===== config.mk =====
export PLATFORM = ihp-sg13g2
export DESIGN_NAME = tens_stage
export DESIGN_NICKNAME = d
export VERILOG_FILES = /design/src/rtl/clock_pkg.sv /design/src/rtl/carry_sync.sv /design/src/rtl/tens_stage.sv
export SDC_FILE = /design/constraint.sdc
export NUM_CORES = 1
export LEC_CHECK = 0
export BUFFER_PORTS_ARGS = -buffer_cell sg13g2_buf_2
export CAP_MARGIN = 20
export CORE_AREA = 24 24 87 90
export DETAILED_ROUTE_END_ITERATION = 8
export DIE_AREA = 0 0 111 114
export GPL_ROUTABILITY_DRIVEN = 0
export PLACE_DENSITY = 0.7
export REMOVE_ABC_BUFFERS = 1
export SLEW_MARGIN = 30
export SYNTH_ARGS = -nofsm -noshare
export SYNTH_HDL_FRONTEND = slang
export SYNTH_SLANG_ARGS = --single-unit

===== constraint.sdc =====
create_clock -name clk -period 1 [get_ports clk]
set_input_delay 0.15 -clock clk [delete_from_list [all_inputs] [get_ports clk]]
set_output_delay 0.15 -clock clk [all_outputs]
set_load 0.05 [all_outputs]

===== src/rtl/clock_pkg.sv =====
// clock_pkg: definitions shared by the units, tens and hours digit stages.
//   SEG_0..SEG_9, SEG_BLANK : active-low 7-segment codes, bit order {g,f,e,d,c,b,a}
//   CW_DEFAULT              : default digit count width
//   seg_decode()            : digit value -> segment code, blank for values above 9
package clock_pkg;

  localparam int CW_DEFAULT = 4;

  localparam logic [6:0] SEG_0     = 7'b1000000;
  localparam logic [6:0] SEG_1     = 7'b1111001;
  localparam logic [6:0] SEG_2     = 7'b0100100;
  localparam logic [6:0] SEG_3     = 7'b0110000;
  localparam logic [6:0] SEG_4     = 7'b0011001;
  localparam logic [6:0] SEG_5     = 7'b0010010;
  localparam logic [6:0] SEG_6     = 7'b0000010;
  localparam logic [6:0] SEG_7     = 7'b1111000;
  localparam logic [6:0] SEG_8     = 7'b0000000;
  localparam logic [6:0] SEG_9     = 7'b0010000;
  localparam logic [6:0] SEG_BLANK = 7'b1111111;

  function automatic logic [6:0] seg_decode(input logic [7:0] value);
    logic [6:0] seg;
    case (value)
      8'd0:    seg = SEG_0;
      8'd1:    seg = SEG_1;
      8'd2:    seg = SEG_2;
      8'd3:    seg = SEG_3;
      8'd4:    seg = SEG_4;
      8'd5:    seg = SEG_5;
      8'd6:    seg = SEG_6;
      8'd7:    seg = SEG_7;
      8'd8:    seg = SEG_8;
      8'd9:    seg = SEG_9;
      default: seg = SEG_BLANK;
    endcase
    return seg;
  endfunction

endpackage


===== src/rtl/carry_sync.sv =====
// carry_sync: brings an asynchronous carry level into the clk domain and turns
// each rising edge into a one-cycle increment request.
//   clk      : board clock
//   rst_n    : synchronous active-low reset
//   async_in : asynchronous carry level from the upstream stage
//   inc_edge : one-cycle pulse per rising edge of async_in, suppressed until armed
module carry_sync (
  input  logic clk,
  input  logic rst_n,
  input  logic async_in,
  output logic inc_edge
);

  logic       s1;
  logic       s2;
  logic       s3;
  logic [1:0] arm;

  always_ff @(posedge clk) begin
    if (!rst_n) begin
      s1  <= 1'b0;
      s2  <= 1'b0;
      s3  <= 1'b0;
      arm <= 2'd0;
    end else begin
      s1 <= async_in;
      s2 <= s1;
      s3 <= s2;
      if (arm != 2'd3) arm <= arm + 2'd1;
    end
  end

  // The synchroniser leaves reset at 0, so a level that was already high
  // during reset looks like a fresh edge; the arm delay hides that edge.
  assign inc_edge = s2 & ~s3 & (arm == 2'd3);

endmodule


===== src/rtl/tens_stage.sv =====
// tens_stage: modulo-MODULO digit counter fed by the units stage carry.
//   clk       : board clock
//   rst_n     : synchronous active-low reset
//   carry_in  : asynchronous carry level, each rising edge is one increment
//   step      : synchronous manual increment pulse
//   load_en   : synchronous load strobe (out-of-range load_val is ignored)
//   load_val  : value to load
//   count     : current digit value
//   Display   : active-low segments {g,f,e,d,c,b,a}
//   carry_out : one-cycle pulse when the digit wraps to 0
// Build option: TENS_BLANK_ZERO_EN blanks the display while count is 0.
module tens_stage
  import clock_pkg::*;
#(
  parameter int MODULO = 6,
  parameter int CW     = CW_DEFAULT
) (
  input  logic          clk,
  input  logic          rst_n,
  input  logic          carry_in,
  input  logic          step,
  input  logic          load_en,
  input  logic [CW-1:0] load_val,
  output logic [CW-1:0] count,
  output logic [6:0]    Display,
  output logic          carry_out
);

  logic          inc_edge;
  logic          inc;
  logic [CW-1:0] next_count;
  logic          next_carry;

  carry_sync u_carry_sync (
    .clk      (clk),
    .rst_n    (rst_n),
    .async_in (carry_in),
    .inc_edge (inc_edge)
  );

  // A coincident edge and step merge into a single increment.
  assign inc = inc_edge | step;

  function automatic logic [6:0] digit_seg(input logic [CW-1:0] value);
`ifdef TENS_BLANK_ZERO_EN
    if (value == '0) return SEG_BLANK;
`endif
    return seg_decode(8'(value));
  endfunction

  always_comb begin
    next_count = count;
    next_carry = 1'b0;
    if (load_en) begin
      if (load_val < CW'(MODULO)) next_count = load_val;
    end else if (inc) begin
      if (count == CW'(MODULO - 1)) begin
        next_count = '0;
        next_carry = 1'b1;
      end else begin
        next_count = count + CW'(1);
      end
    end
  end

  // Display is decoded from next_count so it changes on the same edge as count.
  always_ff @(posedge clk) begin
    if (!rst_n) begin
      count     <= '0;
      Display   <= digit_seg('0);
      carry_out <= 1'b0;
    end else begin
      count     <= next_count;
      Display   <= digit_seg(next_count);
      carry_out <= next_carry;
    end
  end

endmodule


==> results of run 1 <==
[per-stage QoR]
step,TNS (ns),cells
6_report,-1.72,181
5_1_grt,-2.73,181
4_1_cts,-1.48,175
3_5_place_dp,-1.46,162
3_3_place_gp,-1.02,162
2_1_floorplan,-2.69,106
[registers in the layout, summed over array words and instances (netlist names)]
name	cells
Display	7
carry_out	1
count	4
u_carry_sync.arm	2
u_carry_sync.s1	1
u_carry_sync.s2	1
u_carry_sync.s3	1
[cell usage after synthesis (all sizes together)]
library cell	count	area (um2)
nand3	6	54.4
nand3b	1	12.7
dfrbpq	17	833
or3	1	12.7
and2	7	65.3
a22oi	3	32.5
a221oi	1	14.5
or2	4	38.1
tiehi	1	7.26
nand2	2	14.5
nor3	2	25.4
nor2b	2	21.8
inv	7	38.1
or4	1	14.5
nor2	7	50.8
o21ai	12	109
buf	5	90.7
a21o	2	25.4
a21oi	10	96.2
nor4	2	21.8
and3	2	25.4
[timing repair]
item                                    in CTS  in global routing
endpoints found under the setup margin       9                 11
resized for setup                            2                  3
setup buffers                                5                  7
pin swaps                                   14                  6
[cell usage in the layout, fill, tap and decap left out, drive strengths merged]
cell / Yosys / final
a21o: 2 / 2
a21oi: 10 / 10
a221oi: 1 / 1
a22oi: 3 / 3
and2: 7 / 7
and3: 2 / 2
buf: 5 / 72
dfrbpq: 17 / 17
inv: 7 / 10
nand2: 2 / 2
nand3: 6 / 6
nand3b: 1 / 1
nor2: 7 / 7
nor2b: 2 / 2
nor3: 2 / 2
nor4: 2 / 2
o21ai: 12 / 12
or2: 4 / 4
or3: 1 / 1
or4: 1 / 1
tiehi: 1 / 17
[where the power goes]
part           switching, mW  internal [mW]  total, mW
combinational          0.167          0.109      0.276
clock                  0.161          0.108      0.269
sequential            0.0130          0.972      0.985
[worst reg2reg max path, stage by stage, from the launching register on]
cell and delay [ns]:
dfrbpq_1 0.19, and2_2 0.10, a21oi_2 0.13, buf_1 0.10, o21ai_1 0.06, o21ai_1 0.14, buf_2 0.13, buf_1 0.08
a22oi_1 0.09, a21oi_1 0.09
[metal layers]
layer / wire, um / part of all wire / vias to the layer above
Metal1: - / - / 493
Metal2: 1800 / 0.56 / 383
Metal5: 0 / 0 / -
Metal4: 62 / 0.019 / 0
Metal3: 1320 / 0.42 / 21
[cell type report]
type / count / share of cell area
clock buffer: 5 / 0.0203
timing repair buffer: 67 / 0.241
inverter: 7 / 0.0170
sequential: 17 / 0.375
tie: 17 / 0.0552
clock inverter: 3 / 0.00731
multi-input combinational: 65 / 0.284
[kinds of logic after synthesis]
group / after synthesis / share of synthesized area
compound gates: 28 / 0.173
buf+inv: 12 / 0.0803
flops: 17 / 0.519
other cells: 1 / 0.00453
simple gates: 37 / 0.223
[worst max path at each step]
stage | slack, ns | depth (start not counted) | startpoint | to
3_5_place_dp | -0.21 | 8 | u_carry_sync.s2 | Display[6]
6_report | -0.22 | 9 | u_carry_sync.arm[0] | Display[3]
4_1_cts | -0.22 | 8 | u_carry_sync.s2 | Display[0]
2_1_floorplan | -0.35 | 7 | count[0] | Display[3]
3_3_place_gp | -0.17 | 8 | u_carry_sync.s2 | Display[1]
5_1_grt | -0.32 | 8 | u_carry_sync.s2 | Display[0]
==> impl_metrics.env, run 1 <==
export IMPL_report_final_slew_viol_count=0
export IMPL_start_kind="flop"
export IMPL_drt_total_wl_um=3180
export IMPL_numClockSinks=17
export IMPL_utilization=0.588
export IMPL_hold_depth=2
export IMPL_r2r_slack_ns=-0.22
export IMPL_grt_pass1_wl_um=5120
export IMPL_fin_crit_ns=1.22
export IMPL_slowest_delay_ns=0.19
export IMPL_nets=189
export IMPL_hp_start="carry_in"
export IMPL_cts_root_buf="buf_2"
export IMPL_drt_iter0_markers=61
export IMPL_worst_slack_ns=-0.221
export IMPL_via_per_inst=4.96
export IMPL_r2r_start="u_carry_sync.arm[0]"
export IMPL_port_buffers=20
export IMPL_status="finished with violations"
export IMPL_numCtsBuffers=5
export IMPL_p_leak_nw=109
export IMPL_hold_path_class="input port to flop"
export IMPL_synth_seq_cells=17
export IMPL_timing_hold_ws_ns=0.104
export IMPL_netlist_area_um2=1600
export IMPL_violations="setup timing"
export IMPL_rsz0062_at_grt="true"
export IMPL_syn2layout_area_growth_pct=39.4
export IMPL_cts_tree="done"
export IMPL_place_hpwl_um=2480
export IMPL_fillers=213
export IMPL_metal3_usage=0.0594
export IMPL_netlist_cell_type_count=27
export IMPL_rr_endpoint="Display[3]"
export IMPL_drive_above_1_share=0.221
export IMPL_slowest_stage="dfrbpq_1"
export IMPL_rows=16
export IMPL_grt_use_metal4=0
export IMPL_multi_input_area_um2=635
export IMPL_crit_chain="and2_2, a21oi_2, buf_1, o21ai_1, o21ai_1, buf_2, buf_1, a22oi_1, a21oi_1"
export IMPL_path_class="flop to flop"
export IMPL_wire_per_inst_um=17.6
export IMPL_relSlewSlack=0.940
export IMPL_antenna_found_initial=0
export IMPL_tap_cells=0
export IMPL_place_ws_ns=-0.213
export IMPL_grt_usage=0.0375
export IMPL_pin_count=21
export IMPL_critPathCaptureType="flop"
export IMPL_clkTransAtPathRegs_ns=0.06
export IMPL_die_y_um=114
export IMPL_critPathArrivalTime_ns=1.29
export IMPL_fin_worst_skew_ns=0.00535
export IMPL_cp_required_ns=1.07
export IMPL_dpl_cell_area_um2=2080
export IMPL_clk_latency_ns=0.20
export IMPL_setup_viol=10
export IMPL_die_x_um=111
export IMPL_tightest_slew_ns=0.150
export IMPL_critPathTopFamily="compound AO/OA/AOI/OAI gates"
export IMPL_cp_max_fo=7
export IMPL_grt_max_degree=9
export IMPL_diodes=0
export IMPL_synth_cells=95
export IMPL_seq_area_frac_synth=0.519
export IMPL_drv_fanout=0
export IMPL_max_freq_mhz=819
export IMPL_drc_errors=0
export IMPL_drtAntennaViolNets=0
export IMPL_gr_usage_metal2=0.0953
export IMPL_ctsHoldBuffers=0
export IMPL_fin_area_um2=2240
export IMPL_timing_final_hold_violations=0
export IMPL_area_sequential_um2=838
export IMPL_core_um2=3800
export IMPL_drt_first_pass_iters=4
export IMPL_peakVddDrop_uv=4580
export IMPL_die_area_um2=12700
export IMPL_fin_crit_sh=1.22
export IMPL_synth_area_per_cell_um2=16.9
export IMPL_holdPathEnd="u_carry_sync.s1"
export IMPL_grt_pass1_vias=905
export IMPL_r2r_cells=9
export IMPL_maxCapViolCount=0
export IMPL_overflow=0
export IMPL_clock_path_buffers=2
export IMPL_h_tree_depth=2
export IMPL_via_count=897
export IMPL_busiest_layer="Metal2"
export IMPL_start_util=0.422
export IMPL_powerDensity_nw_per_um2=684
export IMPL_path_buf_inv=3
export IMPL_ys_warn_count=1
export IMPL_total_power_mw=1.53
Note: power is estimated with default switching activity, not from simulation.
==> run 2, diff against run 1 <==
--- a/config.mk
+++ b/config.mk
@@ -5,13 +5,14 @@
 export SDC_FILE = /design/constraint.sdc
 export NUM_CORES = 1
 export LEC_CHECK = 0
+export ABC_AREA = 1
 export BUFFER_PORTS_ARGS = -buffer_cell sg13g2_buf_2
 export CAP_MARGIN = 20
 export CORE_AREA = 24 24 87 90
 export DETAILED_ROUTE_END_ITERATION = 8
 export DIE_AREA = 0 0 111 114
 export GPL_ROUTABILITY_DRIVEN = 0
-export PLACE_DENSITY = 0.7
+export PLACE_DENSITY = 0.71
 export REMOVE_ABC_BUFFERS = 1
 export SLEW_MARGIN = 30
 export SYNTH_ARGS = -nofsm -noshare
==> run 2 against run 1 <==
Net effect: critical path type unchanged; clock-buffer cell count is the same; combinational power grew 9.1%; the run still ends with setup timing unresolved; non-clock buffer count shrank 6; largest cell class unchanged; highest routed layer unchanged; global-route usage grew 0.16 points.
==> impl_metrics.env, run 2 <==
export IMPL_peakVddDrop_uv=4370
export IMPL_slowest_stage="dfrbpq_1"
export IMPL_tightest_slew_ns=0.164
export IMPL_grt_usage=0.0391
export IMPL_numCtsBuffers=5
export IMPL_synth_cells=115
export IMPL_hold_depth=3
export IMPL_rsz0062_at_grt="true"
export IMPL_h_tree_depth=2
export IMPL_holdPathEnd="u_carry_sync.s1"
export IMPL_max_freq_mhz=858
export IMPL_drv_fanout=0
export IMPL_via_count=916
export IMPL_numClockSinks=17
export IMPL_netlist_cell_type_count=20
export IMPL_start_kind="flop"
export IMPL_antenna_found_initial=0
export IMPL_path_class="flop to flop"
export IMPL_via_per_inst=4.60
export IMPL_critPathCaptureType="flop"
export IMPL_ys_warn_count=1
export IMPL_cp_required_ns=1.07
export IMPL_rows=16
export IMPL_drc_errors=0
export IMPL_reg_top3="Display x7, count x4, u_carry_sync.arm x2"
export IMPL_seq_area_frac_synth=0.511
export IMPL_drive_above_1_share=0.281
export IMPL_die_y_um=114
export IMPL_drtAntennaViolNets=0
export IMPL_synth_seq_cells=17
export IMPL_critPathTopFamily="simple AND/OR/NAND/NOR gates"
export IMPL_tap_cells=0
export IMPL_rr_endpoint="Display[3]"
export IMPL_drt_iter0_markers=90
export IMPL_cts_tree="done"
export IMPL_synth_area_per_cell_um2=14.2
export IMPL_powerDensity_nw_per_um2=662
export IMPL_cp_max_fo=3
export IMPL_post_place_cells=183
export IMPL_relSlewSlack=0.934
export IMPL_drt_first_pass_iters=4
export IMPL_clk_latency_ns=0.19
export IMPL_largest_reg_flops=7
export IMPL_fin_crit_ns=1.16
export IMPL_p_leak_nw=103
export IMPL_timing_final_hold_violations=0
export IMPL_fin_crit_sh=1.16
export IMPL_yosysMostFrequentCell="nand2_1"
export IMPL_critPathArrivalTime_ns=1.23
export IMPL_violations="setup timing"
export IMPL_port_buffers=20
export IMPL_synth_top_area_frac=0.511
export IMPL_grt_max_degree=8
export IMPL_status="finished with violations"
export IMPL_die_area_um2=12700
export IMPL_hp_start="carry_in"
export IMPL_nets=207
export IMPL_fin_worst_skew_ns=0.00637
export IMPL_place_hpwl_um=2580
export IMPL_report_final_slew_viol_count=0
export IMPL_crit_chain="nand2_2, inv_2, nand2_2, nand2_2, nand3_1, buf_1, nand3_1, nand2_2, nor2_2, inv_4, nand2_2, nand3_1, nand2_1"
export IMPL_core_um2=3800
export IMPL_clkTransAtPathRegs_ns=0.06
export IMPL_die_x_um=111
export IMPL_grt_pass1_wl_um=5390
export IMPL_final_cells=199
export IMPL_ys_top_cells_by_count="nand2_1, dfrbpq_1, inv_1, nor2_1"
export IMPL_fin_area_um2=2330
export IMPL_layout_commonest_cell="buf_1"
export IMPL_yosysTopAreaCell="dfrbpq_1"
export IMPL_path_buf_inv=3
export IMPL_setup_viol=10
export IMPL_drt_total_wl_um=3290
export IMPL_diodes=0
export IMPL_grt_pass1_vias=908
export IMPL_hold_path_class="input port to flop"
export IMPL_slowest_delay_ns=0.20
export IMPL_cts_root_buf="buf_2"
export IMPL_netlist_area_um2=1630
export IMPL_maxCapViolCount=0
export IMPL_start_util=0.428
export IMPL_r2r_slack_ns=-0.16
export IMPL_pin_count=21
export IMPL_final_cell_mix="buf_1, buf_2, nand2_1, inv_1, tiehi"
export IMPL_synth_flop_cell="dfrbpq_1"
export IMPL_wire_per_inst_um=16.5
export IMPL_syn2layout_area_growth_pct=43.2
export IMPL_r2r_start="u_carry_sync.arm[0]"
export IMPL_overflow=0
export IMPL_utilization=0.614
export IMPL_cp_common_cell="nand2_2"
export IMPL_synth_area_top_cells="dfrbpq_1, nand2_1, inv_1"
export IMPL_dpl_cell_area_um2=2160
export IMPL_r2r_cells=13
export IMPL_ctsHoldBuffers=0
export IMPL_clock_path_buffers=2
export IMPL_regMostFlops="Display"
export IMPL_worst_slack_ns=-0.165
==> run 2: cell count changes after synthesis, moves of 3 or more <==
cell	before	now
a22oi_1	3	0
o21ai_1	12	5
nand2_1	2	23
buf_4	3	0
nand3_1	6	9
nand2_2	0	5
and2_1	6	0
inv_2	0	4
nor2_1	7	10
inv_1	7	17
nand2b_1	0	3
or2_1	3	0
==> run 2: metal layers <==
layer,track usage,share of wire,up-vias,routed length [um]
Metal1,-,-,517,-
Metal3,0.0506,0.35,27,1150
Metal5,0,0,-,0
Metal4,0,0.027,0,88
Metal2,0.115,0.62,372,2060
==> run 2: timing repair <==
item / 4_1_cts / 5_1_grt
gates resized for setup: 4 / 10
setup buffers: 5 / 3
setup endpoints to repair: 10 / 11
gates cloned: 0 / 0
pin swaps: 5 / 1
==> run 2: report_power, final <==
group          internal [mW]  total, mW  switching [mW]
registers              0.976      0.988          0.0119
logic                  0.106      0.301           0.196
clock network          0.108      0.255           0.147
total                   1.19       1.54           0.354
==> run 2: final cells by class <==
cell class / instances / area [um2]
fillers: 214 / 1470
flip-flops and latches: 17 / 836
multi-input cells: 74 / 697
repair buffers: 61 / 481
inverters: 22 / 134
tie cells: 17 / 123
clock buffers: 5 / 45.4
clock inverters: 3 / 16.3
==> run 2: through the flow <==
stage               power, mW  worst slack, ns  setup TNS, ns  hold WS (ns)
floorplan                1.17           -0.191          -1.14         0.229
global placement         1.27           -0.140         -0.766         0.254
detailed placement       1.28           -0.184          -1.17         0.259
CTS                      1.54           -0.181          -1.35        0.0968
global route             1.62           -0.257          -2.10        0.0780
finish                   1.54           -0.165          -1.20         0.101
==> run 2: cell families (layout without fill, tap and decap cells) <==
kind of cell / after synthesis / in the layout / share of synthesized area
compound gates: 16 / 16 / 0.0958
flops: 17 / 17 / 0.511
other cells: 1 / 17 / 0.00445
buf+inv: 23 / 91 / 0.0857
simple gates: 58 / 58 / 0.303
==> run 2: worst min-delay path, cell delays in order <==
cell and delay, ns:
buf_2 0.06, nand2_1 0.03, inv_1 0.02
==> run 2: how the worst max path moves through the flow <==
| stage | start | endpoint | slack (ns) | depth (start not counted) |
|---|---|---|---|---|
| 2_1_floorplan | count[0] | Display[3] | -0.19 | 11 |
| 3_3_place_gp | u_carry_sync.s2 | Display[3] | -0.14 | 11 |
| 3_5_place_dp | u_carry_sync.s2 | Display[3] | -0.18 | 11 |
| 4_1_cts | u_carry_sync.s2 | Display[3] | -0.18 | 11 |
| 5_1_grt | u_carry_sync.s2 | Display[3] | -0.26 | 12 |
| 6_report | u_carry_sync.arm[0] | Display[3] | -0.16 | 13 |
